**src/rtl/clock_digits_renderer_if.sv**
```systemverilog
// ----------------------------------------------------------------------------
// clock_digits_renderer_if
//   Pixel-stream bundle between the VGA timing generator (master) and the
//   clock digit renderer (slave).
//
//   h_disp, v_disp : visible-region flags for the current pixel
//   pos_x, pos_y   : current pixel coordinates
//   digits_in      : BCD digits, digit 0 (leftmost) in [3:0]
//   blink_mask     : 1 = that digit blinks
//   sep_en         : enable the colons between digit pairs
//   r_out/g_out/b_out : rendered colour, two pixel clocks behind the inputs
// ----------------------------------------------------------------------------
interface clock_digits_renderer_if #(
    parameter int NUM_DIGITS = 6,
    parameter int POS_W      = 11,
    parameter int COLOR_W    = 1
);
    logic                    h_disp;
    logic                    v_disp;
    logic [POS_W-1:0]        pos_x;
    logic [POS_W-1:0]        pos_y;
    logic [4*NUM_DIGITS-1:0] digits_in;
    logic [NUM_DIGITS-1:0]   blink_mask;
    logic                    sep_en;
    logic [COLOR_W-1:0]      r_out;
    logic [COLOR_W-1:0]      g_out;
    logic [COLOR_W-1:0]      b_out;

    modport master (
        output h_disp, v_disp, pos_x, pos_y, digits_in, blink_mask, sep_en,
        input  r_out, g_out, b_out
    );

    modport slave (
        input  h_disp, v_disp, pos_x, pos_y, digits_in, blink_mask, sep_en,
        output r_out, g_out, b_out
    );
endinterface

```
**src/rtl/clock_digits_renderer.sv**
```systemverilog
// ----------------------------------------------------------------------------
// clock_digits_renderer
//   Draws NUM_DIGITS seven-segment BCD digits as block glyphs at a fixed
//   screen origin, with optional blinking colons after odd digits and
//   per-digit blink. Digit values are latched at the falling edge of v_disp
//   so a frame never shows a half-updated time. Two-stage pixel pipeline.
//
//   clk     : pixel clock
//   reset_n : asynchronous active-low reset
//   bus     : pixel-stream interface (slave side), see clock_digits_renderer_if
// ----------------------------------------------------------------------------
module clock_digits_renderer #(
    parameter int                 NUM_DIGITS   = 6,
    parameter int                 BLOCK_SIZE   = 5,
    parameter int                 DIGIT_PITCH  = 30,
    parameter int                 ORIGIN_X     = 400,
    parameter int                 ORIGIN_Y     = 340,
    parameter int                 POS_W        = 11,
    parameter int                 COLOR_W      = 1,
    parameter logic [COLOR_W-1:0] FG_R         = '1,
    parameter logic [COLOR_W-1:0] FG_G         = '1,
    parameter logic [COLOR_W-1:0] FG_B         = '1,
    parameter logic [COLOR_W-1:0] BG_R         = '0,
    parameter logic [COLOR_W-1:0] BG_G         = '0,
    parameter logic [COLOR_W-1:0] BG_B         = '0,
    parameter int                 BLINK_FRAMES = 30
) (
    input  logic                    clk,
    input  logic                    reset_n,
    clock_digits_renderer_if.slave  bus
);

    localparam int               CNT_W    = (BLINK_FRAMES > 1) ? $clog2(BLINK_FRAMES) : 1;
    localparam logic [CNT_W-1:0] CNT_LAST = CNT_W'(BLINK_FRAMES - 1);

    // True when (x,y) lies inside cell columns c0..c1 and rows r0..r1 of a
    // digit whose left edge is dx. All bounds fold to constants.
    function automatic logic in_box(input logic [POS_W-1:0] x, input logic [POS_W-1:0] y,
                                    input int dx, input int c0, input int c1,
                                    input int r0, input int r1);
        return (x >= POS_W'(dx + c0 * BLOCK_SIZE))       &&
               (x <  POS_W'(dx + (c1 + 1) * BLOCK_SIZE)) &&
               (y >= POS_W'(ORIGIN_Y + r0 * BLOCK_SIZE)) &&
               (y <  POS_W'(ORIGIN_Y + (r1 + 1) * BLOCK_SIZE));
    endfunction

    // Segment pattern {a,b,c,d,e,f,g}; codes 10..15 render blank.
    function automatic logic [6:0] seg_decode(input logic [3:0] bcd);
        case (bcd)
            4'd0:    return 7'h7E;
            4'd1:    return 7'h30;
            4'd2:    return 7'h6D;
            4'd3:    return 7'h79;
            4'd4:    return 7'h33;
            4'd5:    return 7'h5B;
            4'd6:    return 7'h5F;
            4'd7:    return 7'h70;
            4'd8:    return 7'h7F;
            4'd9:    return 7'h7B;
            default: return 7'h00;
        endcase
    endfunction

    // ---------------- frame latch and blink timing ----------------
    logic                    r_v_d;
    logic                    w_frame_end;
    logic [4*NUM_DIGITS-1:0] r_digits;
    logic [NUM_DIGITS-1:0]   r_blink_mask;
    logic                    r_sep_en;
    logic [CNT_W-1:0]        r_blink_cnt;
    logic                    r_blink_phase;

    assign w_frame_end = r_v_d & ~bus.v_disp;

    // NOTE: registers are written with <= so every flop samples pre-edge values.
    always_ff @(posedge clk or negedge reset_n) begin
        if (!reset_n) begin
            r_v_d         <= 1'b0;
            // NOTE: the shadow digits are reset (to blank) because the screen
            // must show nothing until the first frame has been latched.
            r_digits      <= '1;
            r_blink_mask  <= '0;
            r_sep_en      <= 1'b0;
            r_blink_cnt   <= '0;
            r_blink_phase <= 1'b0;
        end else begin
            r_v_d <= bus.v_disp;
            if (w_frame_end) begin
                r_digits     <= bus.digits_in;
                r_blink_mask <= bus.blink_mask;
                r_sep_en     <= bus.sep_en;
                // Phase flips together with the shadow load, so the new
                // phase and the new digits belong to the same frame.
                if (r_blink_cnt == CNT_LAST) begin
                    r_blink_cnt   <= '0;
                    r_blink_phase <= ~r_blink_phase;
                end else begin
                    r_blink_cnt <= r_blink_cnt + CNT_W'(1);
                end
            end
        end
    end

    // ---------------- per-digit hit detection ----------------
    logic [NUM_DIGITS-1:0] w_hit;

    for (genvar k = 0; k < NUM_DIGITS; k++) begin : g_digit
        localparam int DX = ORIGIN_X + k * DIGIT_PITCH;
        logic [6:0] w_seg;
        logic       w_seg_hit;
        logic       w_colon_hit;

        assign w_seg = (r_blink_mask[k] & r_blink_phase) ? 7'h00
                                                          : seg_decode(r_digits[4*k +: 4]);

        assign w_seg_hit =
            (w_seg[6] & in_box(bus.pos_x, bus.pos_y, DX, 1, 3, 0, 0)) |  // a
            (w_seg[5] & in_box(bus.pos_x, bus.pos_y, DX, 4, 4, 1, 3)) |  // b
            (w_seg[4] & in_box(bus.pos_x, bus.pos_y, DX, 4, 4, 5, 7)) |  // c
            (w_seg[3] & in_box(bus.pos_x, bus.pos_y, DX, 1, 3, 8, 8)) |  // d
            (w_seg[2] & in_box(bus.pos_x, bus.pos_y, DX, 0, 0, 5, 7)) |  // e
            (w_seg[1] & in_box(bus.pos_x, bus.pos_y, DX, 0, 0, 1, 3)) |  // f
            (w_seg[0] & in_box(bus.pos_x, bus.pos_y, DX, 1, 3, 4, 4));   // g

        // Colons sit in column 5 of every odd digit except the last one.
        if ((k % 2 == 1) && (k < NUM_DIGITS - 1)) begin : g_colon
            assign w_colon_hit = r_sep_en & ~r_blink_phase &
                                 (in_box(bus.pos_x, bus.pos_y, DX, 5, 5, 2, 2) |
                                  in_box(bus.pos_x, bus.pos_y, DX, 5, 5, 6, 6));
        end else begin : g_no_colon
            assign w_colon_hit = 1'b0;
        end

        assign w_hit[k] = w_seg_hit | w_colon_hit;
    end

    // ---------------- two-stage pixel pipeline ----------------
    logic [NUM_DIGITS-1:0] r_s1_hit;
    logic                  r_s1_vis;
    logic [COLOR_W-1:0]    w_red, w_grn, w_blu;
    logic [COLOR_W-1:0]    r_red, r_grn, r_blu;

    // NOTE: every output of this block gets a default first so no latch is inferred.
    always_comb begin
        w_red = '0;
        w_grn = '0;
        w_blu = '0;
        if (r_s1_vis) begin
            if (|r_s1_hit) begin
                w_red = FG_R;
                w_grn = FG_G;
                w_blu = FG_B;
            end else begin
                w_red = BG_R;
                w_grn = BG_G;
                w_blu = BG_B;
            end
        end
    end

    always_ff @(posedge clk or negedge reset_n) begin
        if (!reset_n) begin
            r_s1_hit <= '0;
            r_s1_vis <= 1'b0;
            r_red    <= '0;
            r_grn    <= '0;
            r_blu    <= '0;
        end else begin
            r_s1_hit <= w_hit;
            r_s1_vis <= bus.h_disp & bus.v_disp;
            r_red    <= w_red;
            r_grn    <= w_grn;
            r_blu    <= w_blu;
        end
    end

    assign bus.r_out = r_red;
    assign bus.g_out = r_grn;
    assign bus.b_out = r_blu;

endmodule
```
**src/flat_wrapper.sv**
```systemverilog
// flat-port wrapper written by rule: the top's interface ports become plain ports
module clock_digits_renderer_flat 
#(
    parameter int                 NUM_DIGITS   = 6,
    parameter int                 BLOCK_SIZE   = 5,
    parameter int                 DIGIT_PITCH  = 30,
    parameter int                 ORIGIN_X     = 400,
    parameter int                 ORIGIN_Y     = 340,
    parameter int                 POS_W        = 11,
    parameter int                 COLOR_W      = 1,
    parameter logic [COLOR_W-1:0] FG_R         = '1,
    parameter logic [COLOR_W-1:0] FG_G         = '1,
    parameter logic [COLOR_W-1:0] FG_B         = '1,
    parameter logic [COLOR_W-1:0] BG_R         = '0,
    parameter logic [COLOR_W-1:0] BG_G         = '0,
    parameter logic [COLOR_W-1:0] BG_B         = '0,
    parameter int                 BLINK_FRAMES = 30
)
  (clk, reset_n, bus_h_disp, bus_v_disp, bus_pos_x, bus_pos_y, bus_digits_in, bus_blink_mask, bus_sep_en, bus_r_out, bus_g_out, bus_b_out);
  clock_digits_renderer_if #(.NUM_DIGITS(NUM_DIGITS), .POS_W(POS_W), .COLOR_W(COLOR_W)) bus_i ();
  input  logic clk;
  input  logic reset_n;
  input wire logic [$bits(bus_i.h_disp)-1:0] bus_h_disp;
  input wire logic [$bits(bus_i.v_disp)-1:0] bus_v_disp;
  input wire logic [$bits(bus_i.pos_x)-1:0] bus_pos_x;
  input wire logic [$bits(bus_i.pos_y)-1:0] bus_pos_y;
  input wire logic [$bits(bus_i.digits_in)-1:0] bus_digits_in;
  input wire logic [$bits(bus_i.blink_mask)-1:0] bus_blink_mask;
  input wire logic [$bits(bus_i.sep_en)-1:0] bus_sep_en;
  output wire logic [$bits(bus_i.r_out)-1:0] bus_r_out;
  output wire logic [$bits(bus_i.g_out)-1:0] bus_g_out;
  output wire logic [$bits(bus_i.b_out)-1:0] bus_b_out;
  assign bus_i.h_disp = bus_h_disp;
  assign bus_i.v_disp = bus_v_disp;
  assign bus_i.pos_x = bus_pos_x;
  assign bus_i.pos_y = bus_pos_y;
  assign bus_i.digits_in = bus_digits_in;
  assign bus_i.blink_mask = bus_blink_mask;
  assign bus_i.sep_en = bus_sep_en;
  assign bus_r_out = bus_i.r_out;
  assign bus_g_out = bus_i.g_out;
  assign bus_b_out = bus_i.b_out;
  clock_digits_renderer #(.NUM_DIGITS(NUM_DIGITS), .BLOCK_SIZE(BLOCK_SIZE), .DIGIT_PITCH(DIGIT_PITCH), .ORIGIN_X(ORIGIN_X), .ORIGIN_Y(ORIGIN_Y), .POS_W(POS_W), .COLOR_W(COLOR_W), .FG_R(FG_R), .FG_G(FG_G), .FG_B(FG_B), .BG_R(BG_R), .BG_G(BG_G), .BG_B(BG_B), .BLINK_FRAMES(BLINK_FRAMES)) u_core (.clk(clk), .reset_n(reset_n), .bus(bus_i));
endmodule
```
**config.mk**
```make
export PLATFORM = ihp-sg13g2
export DESIGN_NAME = clock_digits_renderer_flat
export DESIGN_NICKNAME = d
export VERILOG_FILES = /design/src/rtl/clock_digits_renderer_if.sv /design/src/rtl/clock_digits_renderer.sv /design/src/flat_wrapper.sv
export SDC_FILE = /design/constraint.sdc
export NUM_CORES = 1
export LEC_CHECK = 0
export BUFFER_PORTS_ARGS = -buffer_cell sg13g2_buf_2
export CELL_PAD_IN_SITES_DETAIL_PLACEMENT = 2
export CELL_PAD_IN_SITES_GLOBAL_PLACEMENT = 2
export CORE_UTILIZATION = 37
export DETAILED_ROUTE_END_ITERATION = 8
export GPL_TIMING_DRIVEN = 0
export PLACE_DENSITY_LB_ADDON = 0.1
export SYNTH_ARGS = -nofsm -noshare
export SYNTH_HDL_FRONTEND = slang
export SYNTH_SLANG_ARGS = --single-unit
```
**constraint.sdc**
```tcl
create_clock -name clk -period 1.59 [get_ports clk]
set_clock_uncertainty 0.05 [all_clocks]
set_input_delay 0.0795 -clock clk [delete_from_list [all_inputs] [get_ports clk]]
set_output_delay 0.0795 -clock clk [all_outputs]
set_load 0.1 [all_outputs]
```
== Word level (Yosys, flattened, before mapping) ==
Memory sizes are Yosys's and may differ from the RTL's.
Index checks and enable logic that the tools add are counted.

* Input bits: 57
* Memories: 6
* Flip-flop bits (word level): 46
* ROM bits: 672

{| class="wikitable"
|+ Memories
! name !! words !! bits a word !! rd ports !! clocked after memory_dff !! wr ports !! RTL line !! source
|-
| (name not given) || 16 || 7 || 1 || 0 || 0 || clock_digits_renderer.sv:49 || <nowiki>case (bcd)</nowiki>
|-
| (name not given) || 16 || 7 || 1 || 0 || 0 || clock_digits_renderer.sv:49 ||
|-
| (name not given) || 16 || 7 || 1 || 0 || 0 || clock_digits_renderer.sv:49 ||
|-
| (name not given) || 16 || 7 || 1 || 0 || 0 || clock_digits_renderer.sv:49 ||
|-
| (name not given) || 16 || 7 || 1 || 0 || 0 || clock_digits_renderer.sv:49 ||
|-
| (name not given) || 16 || 7 || 1 || 0 || 0 || clock_digits_renderer.sv:49 ||
|}

* Add/subtract/negate cells: 1
* Mux-type cells: 9
* Reduce and logical (&&, ||, !) cells: 114
* Equality and inequality tests: 1
* Bitwise gates (word level): 95
* $lt $le $gt $ge: 54

{| class="wikitable"
|+ Operators by type and width
! operator !! count
|-
| 11-bit by 9-bit >= comparator with 1-bit output, second input constant || 20
|-
| 11-bit by 9-bit less-than comparator with 1-bit output, second input constant || 19
|-
| 1-bit logical AND || 112
|-
| 11-bit by 10-bit less-than comparator with 1-bit output, second input constant || 8
|-
| 11-bit by 10-bit >= comparator with 1-bit output, second input constant || 7
|-
| 1-bit bitwise AND || 53
|-
| 7-bit 2-to-1 mux || 6
|-
| 1-bit bitwise OR || 40
|-
| 6-bit OR reduction || 1
|-
| 5-bit by 1-bit adder with 5-bit output, second input constant || 1
|-
| 5-bit equality test, second input constant || 1
|-
| 5-bit 2-to-1 mux || 1
|-
| 1-bit 2-to-1 mux || 2
|-
| 1-bit inverter || 2
|-
| 2-bit AND reduction || 1
|}

== Depth between registers and ports, before layout ==
* Depth in word-level cells: 12
* Mapped depth: 9
* Mapped depth without buffers: 7

== Worst setup path after synthesis ==
OpenSTA, ideal clock, no wires.

* Path kind: input to register
* Start point: input port bus_pos_y[10]
* End point: register u_core.r_s1_hit[0]
* Path slack: 0.176 ns
* Cell stages on the path: 9
* Library setup time: 0.124 ns
* Arrival: 1.240 ns
* Cell sequence: or2_1 > buf_4 > nor4_2 > a21o_2 > buf_8 > mux2_2 > a22oi_1 > nor2_1 > or4_1

* Word-level cells in the longest chain between the ends: 10
* Elaborated cells between the ends (all ways): 37
* Classes of those cells: order compare: 10; bitwise: 13; reduce/logical: 14

{| class="wikitable"
|+ Ends and longest elaborated chain
! item !! RTL line !! source
|-
| start: declaration || flat_wrapper.sv:26 || <nowiki>input wire logic [$bits(bus_i.pos_y)-1:0] bus_pos_y;</nowiki>
|-
| 11-bit by 9-bit >= comparator with 1-bit output || clock_digits_renderer.sv:43 || <nowiki>(y >= POS_W'(ORIGIN_Y + r0 * BLOCK_SIZE)) &&</nowiki>
|-
| 1-bit logical AND || clock_digits_renderer.sv:42 || <nowiki>(x < POS_W'(dx + (c1 + 1) * BLOCK_SIZE)) &&</nowiki>
|-
| 1-bit logical AND || clock_digits_renderer.sv:43 ||
|-
| 1-bit bitwise AND, on equally long branches || clock_digits_renderer.sv:117, clock_digits_renderer.sv:118 ||
|-
| 1-bit bitwise OR || clock_digits_renderer.sv:117 || <nowiki>(w_seg[6] & in_box(bus.pos_x, bus.pos_y, DX, 1, 3, 0, 0)) |</nowiki>
|-
| 1-bit bitwise OR || clock_digits_renderer.sv:118 || <nowiki>(w_seg[5] & in_box(bus.pos_x, bus.pos_y, DX, 4, 4, 1, 3)) |</nowiki>
|-
| 1-bit bitwise OR || clock_digits_renderer.sv:119 || <nowiki>(w_seg[4] & in_box(bus.pos_x, bus.pos_y, DX, 4, 4, 5, 7)) |</nowiki>
|-
| 1-bit bitwise OR || clock_digits_renderer.sv:120 || <nowiki>(w_seg[3] & in_box(bus.pos_x, bus.pos_y, DX, 1, 3, 8, 8)) |</nowiki>
|-
| 1-bit bitwise OR || clock_digits_renderer.sv:121 || <nowiki>(w_seg[2] & in_box(bus.pos_x, bus.pos_y, DX, 0, 0, 5, 7)) |</nowiki>
|-
| 1-bit bitwise OR (*) || clock_digits_renderer.sv:122 || <nowiki>(w_seg[1] & in_box(bus.pos_x, bus.pos_y, DX, 0, 0, 1, 3)) |</nowiki>
|-
| net u_core.g_digit[0].w_seg_hit || clock_digits_renderer.sv:110 || <nowiki>logic w_seg_hit;</nowiki>
|-
| end signal: assignment || clock_digits_renderer.sv:169 || <nowiki>r_s1_hit <= w_hit;</nowiki>
|-
| end: declaration || clock_digits_renderer.sv:138 || <nowiki>logic [NUM_DIGITS-1:0] r_s1_hit;</nowiki>
|}

The timed path passes the listed nets; every way through them passes the cells marked *.
A chain may end at the register's enable or synchronous reset.

== Worst setup path in the final report ==
* Start point: input port bus_pos_x[5]
* End point: register u_core.r_s1_hit[5]

* Word-level cells in the longest chain between the ends: 11
* Elaborated cells between the ends (all ways): 36
* Classes of those cells: order compare: 6; bitwise: 13; reduce/logical: 17

{| class="wikitable"
|+ Ends and longest elaborated chain
! item !! RTL line !! source
|-
| start: declaration || flat_wrapper.sv:25 || <nowiki>input wire logic [$bits(bus_i.pos_x)-1:0] bus_pos_x;</nowiki>
|-
| 11-bit by 10-bit >= comparator with 1-bit output / 11-bit by 10-bit less-than comparator with 1-bit output (equally long branches) || clock_digits_renderer.sv:41, clock_digits_renderer.sv:42 ||
|-
| 1-bit logical AND || clock_digits_renderer.sv:41 || <nowiki>return (x >= POS_W'(dx + c0 * BLOCK_SIZE)) &&</nowiki>
|-
| 1-bit logical AND || clock_digits_renderer.sv:42 ||
|-
| 1-bit logical AND || clock_digits_renderer.sv:43 ||
|-
| 1-bit bitwise AND, on equally long branches || clock_digits_renderer.sv:117, clock_digits_renderer.sv:118 ||
|-
| 1-bit bitwise OR || clock_digits_renderer.sv:117 ||
|-
| 1-bit bitwise OR || clock_digits_renderer.sv:118 ||
|-
| 1-bit bitwise OR || clock_digits_renderer.sv:119 ||
|-
| 1-bit bitwise OR || clock_digits_renderer.sv:120 ||
|-
| 1-bit bitwise OR || clock_digits_renderer.sv:121 ||
|-
| 1-bit bitwise OR (*) || clock_digits_renderer.sv:122 ||
|-
| net u_core.g_digit[5].w_seg_hit || clock_digits_renderer.sv:110 ||
|}

Marked as above.

==> metrics.cfg <==
[status]
status=complete, no violations

[global_routing]
grt_pass1_wl_um=31700
grt_max_degree=9
grt_pass1_vias=4523
track_usage=0.0956
antenna_found_initial=0
grt_remaining_overflow=0

[setup_path]
r2r-end=u_core.r_s1_hit[5]
critPathLaunchType=input pin
worst_ep_required_time_ns=1.64
crit_type=in2reg
r2r-start=u_core.r_digits[22]
cp_data_arrival_time_ns=1.54
crit_path_max_fanout=8
reg2reg_depth=8
rrSetupSlack_ns=0.19
worst_setup_path_end_kind=flip-flop

[synthesis]
yosysTopAreaCell=dfrbpq_1
synthCells=521
synth_area_per_cell_um2=13.2
yosysWarnings=1
yosysSeqAreaShare=0.327
synth_nets=578
synth_top_area_frac=0.327
ys_types=36
yosys-top-cells-area=dfrbpq_1 33%, o21ai_1 7.5%, nand2_1 5.9%
synth_seq_cells=46
netlist_area_mm2=0.00690
synth-main-ff-cell=dfrbpq_1

[placed_design]
pre_cts_ws_ns=-0.190
port_buffers=52
routabilityCongestion=0.481
place_hpwl_um=16000
dp.cells=610

[cts]
ctsLongestPathBuffers=2
cts_tree=built
post-cts-setup-buffers=0
cts.sink_count=46
ctsRootBufferMaster=buf_4
htreeDepth=3
cts_buffers=9
clk_latency_ns=0.23
cts.reportedPaths.clkPinSlew_ns=0.05

[timing]
relSlewSlack=0.802
rsz0062_at_grt=false
timing.final.ws_setup_ns=0.100
fmax_ghz=0.671
finalCritPeriodShare=0.937
setup_viol=0
hold_viol=0
drv_fanout=0
worst_pin_slew_ns=0.496
finalSetupTns_ns=0
period_minus_slack_ns=1.49
maxSlewViolCount=0

[power]
ir_drop_mv=7.32
power_mw=3.11
p_leak_nw=627
pwr_density_cell_mw_per_mm2=374

[layout]
final_cells=654
final_nets=711
drive_gt1_frac=0.145
num_antenna_cells=0
post-route-util=0.464
syn2layout_area_growth_pct=20.8

[die]
fp.dieArea_mm2=0.0294
tapCellCount=0
core_mm2=0.0180
core.rowCount=35
io-pin-count=60
start_util=0.384
fp.dieH_um=172
die_w_um=172

[routing]
ant_nets=0
wire_per_inst_um=31.1
routed_wl_um=20400
vias=4212
drtIter0Drc=216
via_per_inst=6.44
route.detailed.drc=0
dr.pass1.iters=4

[run]
max-cap-violations=0

[worst_hold_path]
worstHoldPathType=in2async

## cell type report
| class | count | area, um2 |
|---|---|---|
| timing repair buffer | 122 | 1280 |
| clock buffer | 9 | 131 |
| multi-input combinational | 408 | 4080 |
| inverter | 15 | 81.6 |
| sequential | 46 | 2250 |
| fill | 1249 | 9640 |
| clock inverter | 2 | 10.9 |
| buffer | 52 | 495 |
## power breakdown
group | total (mW) | switching [mW] | internal, mW
clock network | 0.491 | 0.278 | 0.213
logic | 0.812 | 0.465 | 0.347
registers | 1.81 | 0.0604 | 1.75
total | 3.11 | 0.804 | 2.31
## worst max-delay path by stage
stage | startpoint | end | slack [ns]
after global routing | bus_pos_y[2] | u_core.r_s1_hit[3] | 0.003
after CTS | bus_pos_y[2] | u_core.r_s1_hit[3] | 0.07
after detailed placement | bus_pos_y[2] | u_core.r_s1_hit[3] | -0.19
after floorplan | bus_pos_y[10] | u_core.r_s1_hit[0] | 0.18
final | bus_pos_x[5] | u_core.r_s1_hit[5] | 0.10
after global placement | bus_pos_y[2] | u_core.r_s1_hit[3] | -0.03
## what timing repair did
item	CTS	global route
hold buffers	32	1
gates resized for setup	0	2
hold endpoints to repair	32	1
endpoints found under the setup margin	0	8
## routing by layer
metal	wire, um	vias to the layer above	part of all wire	track usage
Metal1	-	2143	-	-
Metal4	484	0	0.024	0
Metal2	11700	2002	0.57	0.256
Metal3	8210	67	0.40	0.139
Metal5	0	-	0	0
## per-stage QoR
stage / hold slack, ns / instance area (um2)
6_report: 0.239 / 8330
5_1_grt: 0.251 / 8330
4_1_cts: 0.00578 / 8300
3_5_place_dp: 0.146 / 7640
3_3_place_gp: 0.139 / 7370
2_1_floorplan: 0.0617 / 6900
## sequential cells by signal (all words and copies together) (netlist names)
register and flops:
u_core.r_blink_cnt 5, u_core.bus.g_out 1, u_core.r_digits 24, u_core.r_v_d 1, u_core.r_s1_hit 6, u_core.r_s1_vis 1
u_core.r_blink_phase 1, u_core.r_blink_mask 6, u_core.r_sep_en 1
## cells in the mapped netlist (11+ instances only)
master and count:
o21ai_1 57, nand2_1 56, dfrbpq_1 46, buf_1 35, a21oi_1 31, nor2_1 29, nand3_1 25, a22oi_1 23
and2_1 21, nor2b_1 21, nand2b_1 18, nand4_1 16, inv_1 15, nor3_1 13, nor4_1 13, or2_1 13
nand3b_1 11
## critical path: stages
cell and delay [ns]:
buf_2 0.06, buf_2 0.08, buf_1 0.16, nor2b_1 0.22, nand3_1 0.27, nor2_1 0.16
nand4_1 0.15, o21ai_1 0.15, a221oi_1 0.11, a22oi_1 0.11
## logic make-up (layout without fill, tap and decap cells)
kind of cell              after synthesis  in the layout  synth area share
xor gates and xnor gates                9              9            0.0189
buffers and inverters                  67            200            0.0837
and+or+nand+nor                       254            254             0.344
muxes                                  11             11            0.0292
AOI/OAI and AO/OA                     134            134             0.198
DFF                                    46             46             0.327
## cells in the final DEF, fill, tap and decap left out, drive strengths merged
| cell type | netlist | final |
|---|---|---|
| and2 | 21 | 21 |
| nand3 | 25 | 25 |
| nor4 | 18 | 18 |
| nand3b | 11 | 11 |
| nand2b | 18 | 18 |
| nor3 | 14 | 14 |
| nor2 | 29 | 29 |
| nand4 | 16 | 16 |
| or3 | 1 | 1 |
| a21oi | 35 | 35 |
| inv | 15 | 17 |
| nand2 | 57 | 57 |
| or2 | 13 | 13 |
| a21o | 11 | 11 |
| xnor2 | 6 | 6 |
| dlygate4sd3 | 0 | 33 |
| mux2 | 11 | 11 |
| a22oi | 23 | 23 |
| or4 | 7 | 7 |
| buf | 52 | 150 |
| and3 | 1 | 1 |
| o21ai | 57 | 57 |
| xor2 | 3 | 3 |
| nor2b | 22 | 22 |
| dfrbpq | 46 | 46 |
| and4 | 1 | 1 |
| a221oi | 8 | 8 |
No activity file was read; power rests on OpenSTA's default activity.
